**src/rtl/mem_pkg.sv**
```systemverilog
// mem_pkg: shared line geometry and FSM/client encodings for the memory arbiter.
package mem_pkg;
  localparam int WORDS_IN_LINE = 8;
  localparam int ADDR_W = 14;
  typedef enum logic [1:0] {IDLE, XFER_I, XFER_D, DONE} arb_state_t;
  typedef enum logic {CL_I, CL_D} client_t;
endpackage

```
**src/rtl/mem_arbiter.sv**
```systemverilog
// mem_arbiter: round-robin arbitration of I-cache and D-cache line transfers onto one main-memory port.
module mem_arbiter #(
  parameter int WORDS_IN_LINE = mem_pkg::WORDS_IN_LINE,
  parameter int ADDR_W = mem_pkg::ADDR_W,
  localparam int OFF_W = $clog2(WORDS_IN_LINE),
  localparam int LINE_W = ADDR_W - OFF_W
) (
  input  logic              MEM_CLK,
  input  logic              RST_N,
  input  logic              ic_req,
  input  logic [LINE_W-1:0] ic_line_addr,
  output logic [31:0]       ic_rdata,
  output logic              ic_rvalid,
  output logic [OFF_W-1:0]  ic_word,
  output logic              ic_done,
  input  logic              dc_req,
  input  logic              dc_we,
  input  logic [LINE_W-1:0] dc_line_addr,
  input  logic [31:0]       dc_wdata,
  output logic [31:0]       dc_rdata,
  output logic              dc_rvalid,
  output logic              dc_wready,
  output logic [OFF_W-1:0]  dc_word,
  output logic              dc_done,
  output logic              mm_req,
  output logic              mm_we,
  output logic [ADDR_W-1:0] mm_addr,
  output logic [31:0]       mm_wdata,
  input  logic [31:0]       mm_rdata,
  input  logic              mm_ack
);
  import mem_pkg::*;
  arb_state_t state_q, state_d;
  client_t last_q, last_d;
  logic [LINE_W-1:0] line_q, line_d;
  logic we_q, we_d;
  logic [OFF_W-1:0] cnt_q, cnt_d;
  logic in_i, in_d, ack, grant_d;
  assign in_i = state_q == XFER_I;
  assign in_d = state_q == XFER_D;
  assign ack = (in_i | in_d) & mm_ack;
  // last_q doubles as the current owner once a grant is made
  assign grant_d = dc_req & (~ic_req | last_q == CL_I);
  always_comb begin
    state_d = state_q;
    last_d = last_q;
    line_d = line_q;
    we_d = we_q;
    cnt_d = cnt_q;
    if (state_q == IDLE && (ic_req | dc_req)) begin
      state_d = grant_d ? XFER_D : XFER_I;
      last_d = grant_d ? CL_D : CL_I;
      line_d = grant_d ? dc_line_addr : ic_line_addr;
      we_d = grant_d & dc_we;
      cnt_d = '0;
    end else if (ack) begin
      cnt_d = cnt_q + 1'b1;
      state_d = &cnt_q ? DONE : state_q;
    end else if (state_q == DONE) begin
      state_d = IDLE;
    end
  end
  always_ff @(posedge MEM_CLK or negedge RST_N) begin
    if (!RST_N) begin
      state_q <= IDLE;
      last_q <= CL_I;
      line_q <= '0;
      we_q <= 1'b0;
      cnt_q <= '0;
    end else begin
      state_q <= state_d;
      last_q <= last_d;
      line_q <= line_d;
      we_q <= we_d;
      cnt_q <= cnt_d;
    end
  end
  assign mm_req = in_i | in_d;
  assign mm_we = in_d & we_q;
  assign mm_addr = mm_req ? {line_q, cnt_q} : '0;
  assign mm_wdata = in_d ? dc_wdata : '0;
  assign ic_rvalid = ack & in_i;
  assign ic_rdata = ic_rvalid ? mm_rdata : '0;
  assign ic_word = in_i ? cnt_q : '0;
  assign ic_done = state_q == DONE && last_q == CL_I;
  assign dc_rvalid = ack & in_d & ~we_q;
  assign dc_wready = ack & in_d & we_q;
  assign dc_rdata = dc_rvalid ? mm_rdata : '0;
  assign dc_word = in_d ? cnt_q : '0;
  assign dc_done = state_q == DONE && last_q == CL_D;
endmodule

```
**config.mk**
```make
export PLATFORM = asap7
export DESIGN_NAME = mem_arbiter
export DESIGN_NICKNAME = d
export VERILOG_FILES = /design/src/rtl/mem_pkg.sv /design/src/rtl/mem_arbiter.sv
export SDC_FILE = /design/constraint.sdc
export NUM_CORES = 1
export LEC_CHECK = 0
export ABC_AREA = 1
export BUFFER_PORTS_ARGS = -buffer_cell BUFx4_ASAP7_75t_R
export CORE_UTILIZATION = 41
export CORNER = BC
export CTS_CLUSTER_SIZE = 30
export DETAILED_ROUTE_END_ITERATION = 12
export GPL_TIMING_DRIVEN = 0
export HOLD_SLACK_MARGIN = 10.0
export PLACE_DENSITY = 0.81
export SLEW_MARGIN = 25
export SYNTH_ARGS = -nofsm -noshare
export SYNTH_HDL_FRONTEND = slang
export SYNTH_SLANG_ARGS = --single-unit
```
**constraint.sdc**
```tcl
# times in ps, capacitances in fF
create_clock -name MEM_CLK -period 200 [get_ports MEM_CLK]
set_input_delay 50 -clock MEM_CLK [delete_from_list [all_inputs] [get_ports MEM_CLK]]
set_output_delay 50 -clock MEM_CLK [all_outputs]
set_load 5 [all_outputs]
```
==> key figures, run 1 <==
Status
  – Status: finished with violations
  – Violated checks: negative setup slack

Setup path
  – Startpoint types: register
  – Crit path kind: register to output port
  – Worst-path maximum fanout: 5
  – WP data arrival: 202 ps
  – Worst Path Required: 150 ps
  – Reg-to-reg slack, setup: -10 ps
  – CP endpoint kind: output port

STA
  – Unrepaired setup endpoints after global routing: true
  – # setup viols final: 133
  – Fin. max-slew vios: 0
  – Slew headroom: 81.62%
  – Final Hold Viols: 0
  – Worst hold margin: 16.26 ps
  – Max Freq: 3.969 GHz
  – Worst Slack Setup Final: -51.96 ps
  – Final period util: 126.0%
  – Clk_skew: 3.499 ps
  – Fin crit period: 252.0 ps
  – Worst slew pin tran: 58.81 ps

Clock tree
  – CTS Buf Count: 3
  – CTS tree: done
  – Worst skew pair latency: 36 ps
  – Root Driver: BUFx2
  – Clock Sinks: 18
  – H-Tree Depth: 1
  – Clock Tree Buf Depth: 2
  – Clk slew on worst S/H paths: 24 ps

Synthesis
  – Synth warnings: 1
  – Syn Area/Cell: 0.1073 sq um
  – Cell count after synthesis: 294
  – Mapped Area: 31.54 sq um
  – Sequential area share after synthesis: 21.64%
  – Yosys cell types: 26
  – Number of synthesized register bits: 18

Final layout
  – Share of cells above drive strength 1: 66.79%
  – Register area: 6.823 sq um
  – Syn-to-layout area delta: 127.7%
  – Non-Filler Instances: 627
  – Fin area: 71.82 sq um
  – Filler Cell Count: 141
  – Multi-input logic area: 25.41 sq um
  – ANT cells: 0
  – Final nets: 656

Floorplanning
  – Die Area: 116.0 sq um
  – Die X: 10.77 um
  – Initial Util: 41.98%
  – Cell Rows: 32
  – Core Region: 75.12 sq um
  – # IOs: 215
  – Die Y: 10.77 um

Routing
  – Overall routed net length: 1841 um
  – DRT M2 WL: 566 um
  – DR DRC count: 0
  – Post-DR vias/cell: 6.769
  – Routed wl M3: 872 um
  – Via count: 4244
  – WL/cell: 2.936 um
  – DR pass1 iterations: 3
  – Routed M4 length: 304 um
  – Post-route ant nets: 0
  – Iter 0 DRT Violations: 87

Placement
  – GPL Wtd Cong: 0.5481
  – Dpl ws: -20.37 ps
  – Port buffer count: 213
  – Detail Placement HPWL: 963.9 um
  – Placed insts: 588
  – Instance area at placement: 55.89 sq um

Power and ir drop
  – Final Total Pwr: 3.169 mW
  – Pwr dens: 44130 nW/um^2
  – Peak supply drop: 11.42 mV
  – P_leak: 61.16 nW

GRT
  – Total track usage: 15.51%
  – Pin count of the biggest net entering global routing: 19
  – First-pass GRT wire length: 2177 um
  – Number of global-route vias before repair: 3742
  – Total gr overflow: 0

Min path
  – Hold/Removal Path Class: input pin to asynchronous set/reset pin

Job
  – MaxCap Viol Count: 0
[cells in the final DEF, fill, tap and decap left out, drive strengths merged, types with 3 or more instances in the layout]
master / synthesis / final
AND2: 79 / 79
AND3: 35 / 35
AO21: 3 / 3
AOI21: 14 / 14
BUF: 21 / 272
DFFASRHQN: 18 / 18
INV: 45 / 45
NAND2: 31 / 31
NOR2: 29 / 30
OAI21: 15 / 15
TIEHI: 1 / 18
[logic make-up (layout without fill, tap and decap cells)]
| kind of cell | Yosys count | after routing | share of synthesized area (%) |
|---|---|---|---|
| AND/OR/NAND/NOR | 175 | 176 | 51.69 |
| AO/OA/AOI/OAI | 33 | 33 | 12.02 |
| other | 1 | 18 | 0.1387 |
| buffers and inverters | 66 | 317 | 14.01 |
| flip-flops | 18 | 18 | 21.64 |
| XOR/XNOR | 1 | 1 | 0.5086 |
[Yosys cell counts]
cell / number / area [sq um]
INVx4: 1 / 0.08748
NOR2x1: 27 / 2.362
NAND2x2: 3 / 0.4374
AO21x1: 3 / 0.2624
INVx2: 1 / 0.05832
NOR2x2: 2 / 0.2916
OAI21x1: 15 / 1.750
BUFx3: 4 / 0.3499
BUFx4f: 1 / 0.1166
AND3x4: 1 / 0.2041
TIEHIx1: 1 / 0.04374
AND2x2: 69 / 6.036
AOI21x1: 14 / 1.633
AND3x1: 34 / 2.974
INVx1: 41 / 1.793
AND2x4: 10 / 1.458
DFFASRHQNx1: 18 / 6.823
NAND2x1: 28 / 2.449
INVx3: 1 / 0.07290
BUFx2: 10 / 0.7290
BUFx6f: 4 / 0.5832
BUFx12f: 2 / 0.5249
OR2x2: 1 / 0.08748
AOI22x1: 1 / 0.1458
INVx5: 1 / 0.1021
XOR2x2: 1 / 0.1604
[worst max-delay path, cell delays in order, from the launching register on]
cell	delay, ps
DFFASRHQNx1	46
BUFx6f	18
BUFx6f	14
NAND2x2	14
NOR2x2	20
BUFx6f	22
AND2x4	16
BUFx6f	13
[sequential cells by signal, indices dropped and copies added (netlist names)]
name	cells
cnt_q	3
last_q	1
line_q	11
state_q	2
we_q	1
[metrics by stage]
| stage | setup TNS [ps] | util, % |
|---|---|---|
| 2_1_floorplan | 0 | - |
| 3_3_place_gp | -1155 | 74.40 |
| 3_5_place_dp | -1185 | 74.40 |
| 4_1_cts | -4389 | 92.20 |
| 5_1_grt | -5808 | 95.61 |
| 6_report | -5378 | 95.61 |
[routing by layer]
layer  share of wire [%]  global-route usage (%)  vias to the layer above
M7                     0                       0                        -
M1                     -                       -                     1404
M4                    17                   7.532                      120
M3                    47                   30.87                      532
M5                   5.3                   4.361                        2
M2                    31                   32.96                     2186
M6                     0                       0                        0
[where the power goes]
part	internal, mW	switching (mW)
clock	0.0428	0.0469
combinational	1.44	1.37
sequential	0.222	0.0575
[what timing repair did]
item                                    in CTS  in global routing
gates cloned                                11                  0
pin swaps                                   35                 15
hold buffers                                 0                  0
endpoints found under the setup margin     121                123
setup buffers                               16                  9
resized for setup                          355                 38
[cell type report]
cell class	count	area share (%)
buffer	21	4.182
tap	64	2.598
multi-input combinational	210	35.38
tie	18	1.096
sequential	18	9.501
timing repair buffer	247	43.69
clock buffer	4	0.5481
inverter	45	3.004
[path summary, 6_finish.rpt]
check,from,endpoint,depth (start not counted)
worst max register to register,state_q[1],line_q[3],10
worst min register to register,last_q,last_q,1
worst max-delay path,state_q[1],ic_rdata[13],7
worst min-delay path,RST_N,last_q,1
max in group asynchronous,RST_N,line_q[7],1
min in group MEM_CLK,dc_we,we_q,2
Power figures use the tool's default switching activity.
==> run 2, diff against run 1 <==
--- a/config.mk
+++ b/config.mk
@@ -7,13 +7,13 @@
 export LEC_CHECK = 0
 export ABC_AREA = 1
 export BUFFER_PORTS_ARGS = -buffer_cell BUFx4_ASAP7_75t_R
-export CORE_UTILIZATION = 41
+export CORE_UTILIZATION = 37
 export CORNER = BC
 export CTS_CLUSTER_SIZE = 30
 export DETAILED_ROUTE_END_ITERATION = 12
 export GPL_TIMING_DRIVEN = 0
 export HOLD_SLACK_MARGIN = 10.0
-export PLACE_DENSITY = 0.81
+export PLACE_DENSITY = 0.77
 export SLEW_MARGIN = 25
 export SYNTH_ARGS = -nofsm -noshare
 export SYNTH_HDL_FRONTEND = slang
==> constraint.sdc (replaced) <==
# times in ps, capacitances in fF
create_clock -name MEM_CLK -period 208 [get_ports MEM_CLK]
set_input_delay 52 -clock MEM_CLK [delete_from_list [all_inputs] [get_ports MEM_CLK]]
set_output_delay 52 -clock MEM_CLK [all_outputs]
set_load 5 [all_outputs]
==> run 2 against run 1 <==
The flow still finishes with violations (negative setup slack). Power shrank 4.1%. Clock power fell by 6.5%. Cell count increased by 0.64%. Count of clock-buffer cells in the layout unchanged. Utilization down 8.1 points. Hold slack improved by 1.9 ps. Sequential share of layout area barely moved. Sequential power decreased by 7.2%. Register-to-register slack improved by 14 ps. Sequential cell count stayed put. Critical path depth unchanged.
==> key figures, run 2 (synthesis gave the netlist of run 1 again) <==
Setup path
  – Most frequent CP cell: BUFx6f
  – WP data arrival: 196 ps
  – Worst Path Required: 156 ps
  – CP endpoint kind: output port
  – Cell family with most CP delay: buffers and inverters
  – CP Buf/Inv Count: 4
  – Critical path's largest stage delay: 45 ps
  – Worst-path maximum fanout: 5
  – Crit-path cells: BUFx6f > BUFx6f > NAND2x2 > NOR2x2 > BUFx6f > AND2x2 > BUFx6f
  – Crit path kind: register to output port
  – Startpoint types: register
  – CP max stage cell: DFFASRHQNx1

GRT
  – Total track usage: 12.11%
  – Pin count of the biggest net entering global routing: 19
  – Number of global-route vias before repair: 3478
  – Total gr overflow: 0
  – First-pass GRT wire length: 1939 um

STA
  – Worst Slack Setup Final: -39.69 ps
  – # setup viols final: 123
  – Final period util: 119.1%
  – Slew headroom: 83.94%
  – Fin. max-slew vios: 0
  – Fin crit period: 247.7 ps
  – Final Hold Viols: 0
  – Clk_skew: 2.763 ps
  – Max Freq: 4.037 GHz
  – Unrepaired setup endpoints after global routing: true
  – Worst slew pin tran: 51.40 ps

Routing
  – DRT M2 WL: 492 um
  – Overall routed net length: 1538 um
  – Iter 0 DRT Violations: 56
  – Post-route ant nets: 0
  – DR pass1 iterations: 2
  – Routed wl M3: 739 um
  – Routed M4 length: 209 um
  – WL/cell: 2.437 um
  – Via count: 3825
  – Post-DR vias/cell: 6.062
  – DR DRC count: 0

Status
  – Violated checks: negative setup slack
  – Status: finished with violations

Clock tree
  – CTS Buf Count: 3
  – Clock Tree Buf Depth: 2
  – CTS tree: done
  – Clock Sinks: 18
  – Clk slew on worst S/H paths: 23 ps
  – Root Driver: BUFx2
  – H-Tree Depth: 1
  – Worst skew pair latency: 34 ps
  – Post-CTS Hold Fix Bufs: 0

Final layout
  – Top flop regs: line_q: 11 flops, cnt_q: 3 flops, state_q: 2 flops
  – Share of cells above drive strength 1: 65.49%
  – Most frequent cells in the layout: BUFx6f (151), BUFx4 (93), AND2x4 (74)
  – Fin area: 71.60 sq um
  – Most common cell after layout, fill and taps aside: BUFx6f
  – Filler Cell Count: 323
  – Largest register FFs: 11
  – Syn-to-layout area delta: 127.0%
  – ANT cells: 0
  – Non-Filler Instances: 631
  – Final nets: 658
  – Largest Register: line_q

Floorplanning
  – Cell Rows: 33
  – Core Region: 81.79 sq um
  – Die Area: 126.2 sq um
  – Initial Util: 38.56%
  – # IOs: 215
  – Die X: 11.23 um
  – Die Y: 11.23 um

Placement
  – GPL Wtd Cong: 0.5468
  – Port buffer count: 213
  – Detail Placement HPWL: 953.9 um
  – Placed insts: 590
  – Instance area at placement: 55.94 sq um

Power and ir drop
  – P_leak: 61.01 nW
  – Pwr dens: 42450 nW/um^2
  – Peak supply drop: 10.21 mV

Min path
  – Hold/Removal Path Class: input pin to asynchronous set/reset pin

Job
  – MaxCap Viol Count: 0
## run 2: repair_timing
action | in CTS | in global routing
cloned | 11 | 2
setup endpoints to repair | 119 | 123
pin swaps | 27 | 27
setup buffers | 17 | 9
resized for setup | 325 | 63
## run 2: metrics by stage
stage / TNS [ps] / power [mW] / worst slack [ps] / hold slack [ps] / util (%)
6_report: -3852 / 3.039 / -39.69 / 18.16 / 87.54
5_1_grt: -4537 / 3.108 / -45.61 / 17.60 / 87.54
4_1_cts: -3446 / 2.744 / -34.81 / 19.88 / 83.03
3_5_place_dp: -864.1 / 2.080 / -17.98 / 45.62 / 68.40
3_3_place_gp: -826.0 / 2.072 / -17.24 / 45.19 / 68.40
2_1_floorplan: 0 / 1.498 / 7.388 / 35.10 / -
## run 2: per-layer routing
layer / global-route usage, % / part of all wire [%] / vias up
M4: 5.326 / 14 / 94
M1: - / - / 1408
M2: 24.49 / 32 / 1993
M7: 0 / 0 / -
M6: 0 / 0 / 0
M3: 25.35 / 48 / 330
M5: 3.753 / 6.3 / 0
## run 2: final timing paths
check	depth (start not counted)	endpoint	from	slack [ps]
setup / recovery	7	ic_rdata[1]	state_q[1]	-40
hold / removal	1	line_q[9]	RST_N	18
setup reg to reg	10	line_q[3]	state_q[0]	4
min in group MEM_CLK	2	we_q	dc_we	35
hold reg to reg	1	last_q	last_q	46
max in group asynchronous	1	we_q	RST_N	176
## run 2: final cells by class
cell class | count | area, sq um | share of cell area (%)
Timing Repair Buffer | 249 | 31.89 | 44.53
Sequential cell | 18 | 6.823 | 9.530
Tie cell | 18 | 0.7873 | 1.100
Buffer | 21 | 3.281 | 4.582
Clock buffer | 4 | 0.3937 | 0.5498
Inverter | 45 | 2.143 | 2.993
Tap cell | 66 | 1.925 | 2.688
Multi-Input combinational cell | 210 | 24.36 | 34.03
## run 2: power by group
group | leakage (nW) | total, mW | internal (mW) | switching, mW
registers | 2.03 | 0.259 | 0.213 | 0.0455
logic | 58.7 | 2.70 | 1.44 | 1.26
clock network | 0.283 | 0.0839 | 0.0412 | 0.0427
## run 2: worst register-to-register path, stage delays in order, from the launching register on
cell	delay [ps]
DFFASRHQNx1	46
BUFx6f	19
BUFx6f	15
BUFx12f	15
BUFx6f	13
NAND2x2	11
NOR2x2	21
INVx4	17
BUFx12f	18
NAND2x1	9
NAND2x1	9
==> run 3, diff against run 2 <==
--- a/config.mk
+++ b/config.mk
@@ -6,11 +6,13 @@
 export NUM_CORES = 1
 export LEC_CHECK = 0
 export ABC_AREA = 1
-export BUFFER_PORTS_ARGS = -buffer_cell BUFx4_ASAP7_75t_R
-export CORE_UTILIZATION = 37
+export CELL_PAD_IN_SITES_DETAIL_PLACEMENT = 1
+export CELL_PAD_IN_SITES_GLOBAL_PLACEMENT = 1
+export CORE_UTILIZATION = 39
 export CORNER = BC
 export CTS_CLUSTER_SIZE = 30
 export DETAILED_ROUTE_END_ITERATION = 12
+export DONT_BUFFER_PORTS = 1
 export GPL_TIMING_DRIVEN = 0
 export HOLD_SLACK_MARGIN = 10.0
 export PLACE_DENSITY = 0.77
==> run 3 against run 2 <==
The run still ends with negative setup slack unresolved. Highest routed layer unchanged. Critical path type unchanged. Fmax rose by 4.3%. Combinational power down 33%. Largest power group unchanged. Critical path depth fell by 2. Via count shrank 30%. First-iteration DRC count is 7.1% lower. Count of clock-buffer cells in the layout stayed put. Clock power rose by 1%. Cell count fell by 36%. Sequential share of layout area up 5.5 points. Global-route usage fell by 1.8 points. Routed wire length down 30%. Largest cell class is now multi-input gates. Power down 29%.
==> key figures, run 3 (synthesis gave the netlist of run 1 again) <==
Setup path
  – Crit-path cells: BUFx6f > BUFx3 > XOR2x2 > BUFx6f > AND2x2
  – WP data arrival: 185 ps
  – CP max stage cell: DFFASRHQNx1
  – CP endpoint kind: output port
  – CP Buf/Inv Count: 3
  – Most frequent CP cell: BUFx6f
  – Worst Path Required: 156 ps
  – Startpoint types: register
  – Crit path kind: register to output port
  – Critical path's largest stage delay: 45 ps
  – Worst-path maximum fanout: 6
  – Cell family with most CP delay: buffers and inverters

STA
  – Final Hold Viols: 0
  – Unrepaired setup endpoints after global routing: true
  – Worst hold margin: 16.23 ps
  – # setup viols final: 122
  – Max Freq: 4.213 GHz
  – Clk_skew: 2.838 ps
  – Slew headroom: 81.09%
  – Fin crit period: 237.4 ps
  – Fin. max-slew vios: 0
  – Worst slew pin tran: 60.50 ps
  – Worst Slack Setup Final: -29.38 ps
  – Final period util: 114.1%

GRT
  – Total track usage: 10.27%
  – Pin count of the biggest net entering global routing: 19
  – Number of global-route vias before repair: 2700
  – Total gr overflow: 0
  – First-pass GRT wire length: 1582 um

Floorplanning
  – Core Region: 79.87 sq um
  – Die X: 10.99 um
  – Die Y: 10.99 um
  – Die Area: 120.8 sq um
  – # IOs: 215
  – Cell Rows: 33
  – Initial Util: 39.49%

Clock tree
  – Root Driver: BUFx2
  – Worst skew pair latency: 34 ps
  – Clock Tree Buf Depth: 2
  – H-Tree Depth: 1
  – Clk slew on worst S/H paths: 25 ps
  – CTS tree: done
  – Clock Sinks: 18
  – CTS Buf Count: 3

Final layout
  – Register area: 6.823 sq um
  – Filler Cell Count: 545
  – Top flop regs: line_q: 11 flops, cnt_q: 3 flops, state_q: 2 flops
  – ANT cells: 0
  – Non-Filler Instances: 406
  – Most frequent cells in the layout: AND2x4 (66), INVx1 (41), AND3x4 (34)
  – Most common cell after layout, fill and taps aside: AND2x4
  – Largest register FFs: 11
  – Syn-to-layout area delta: 43.83%
  – Largest Register: line_q
  – Multi-input logic area: 27.82 sq um
  – Final nets: 433
  – Share of cells above drive strength 1: 52.94%

Routing
  – Via count: 2673
  – WL/cell: 2.658 um
  – Routed M4 length: 139 um
  – Post-DR vias/cell: 6.584
  – Post-route ant nets: 0
  – Routed wl M3: 462 um
  – DR pass1 iterations: 3
  – Overall routed net length: 1079 um
  – Iter 0 DRT Violations: 52
  – DR DRC count: 0
  – DRT M2 WL: 371 um

Status
  – Status: finished with violations
  – Violated checks: negative setup slack

Placement
  – GPL Wtd Cong: 0.5403
  – Dpl ws: -3.323 ps
  – Port buffer count: 0
  – Detail Placement HPWL: 737 um
  – Placed insts: 377

Job
  – MaxCap Viol Count: 0

Min path
  – Hold/Removal Path Class: input pin to register

Power and ir drop
  – Pwr dens: 47640 nW/um^2
  – P_leak: 33.07 nW
  – Final Total Pwr: 2.161 mW
  – Peak supply drop: 10.42 mV
-- run 3: cell count changes in the layout (fill, tap and decap cells not counted), sizes merged --
cell / delta
BUF: -225
-- run 3: layout make-up --
class / count / area share, %
Multi-Input combinational cell: 210 / 61.33
Sequential cell: 18 / 15.04
Buffer: 21 / 6.204
Timing Repair Buffer: 24 / 5.882
Inverter: 45 / 4.693
Tap cell: 66 / 4.243
Tie cell: 18 / 1.736
Clock buffer: 4 / 0.8679
-- run 3: metrics by stage --
step,cell area (sq um),utilization [%],setup TNS [ps]
after floorplan,32.28,-,0
after global placement,34.20,42.83,-0.8053
after detailed placement,34.20,42.83,-46.58
after CTS,44.76,56.04,-2497
after global routing,45.36,56.79,-3431
final,45.36,56.79,-2581
-- run 3: final timing paths --
path / cells past startpoint / start / to / slack, ps
setup reg to reg: 9 / state_q[1] / line_q[1] / 14
min in group asynchronous: 1 / RST_N / line_q[0] / 22
hold / removal: 1 / dc_we / we_q / 16
setup / recovery: 5 / state_q[1] / mm_addr[12] / -29
max in group asynchronous: 1 / RST_N / line_q[4] / 172
hold reg to reg: 1 / last_q / last_q / 48
-- run 3: per-layer routing --
| layer | up-vias | global-route usage [%] | share of wire [%] |
|---|---|---|---|
| M1 | 958 | - | - |
| M2 | 1360 | 20.89 | 34 |
| M3 | 249 | 19.12 | 43 |
| M4 | 106 | 5.486 | 13 |
| M5 | 0 | 5.151 | 9.7 |
| M6 | 0 | 0 | 0 |
| M7 | - | 0 | 0 |
-- run 3: report_power, final --
| group | switching, mW | leakage (nW) | internal, mW |
|---|---|---|---|
| clock | 0.0439 | 0.283 | 0.0412 |
| combinational | 1.06 | 30.8 | 0.751 |
| sequential | 0.0486 | 2.03 | 0.213 |
-- run 3: what timing repair did --
item                                   4_1_cts  5_1_grt
gates cloned                                10        1
hold buffers                                 1        0
resized for setup                          170        8
setup buffers                               12        3
endpoints found under the hold margin       18        0
pin swaps                                   28        9
setup endpoints to repair                  112      123
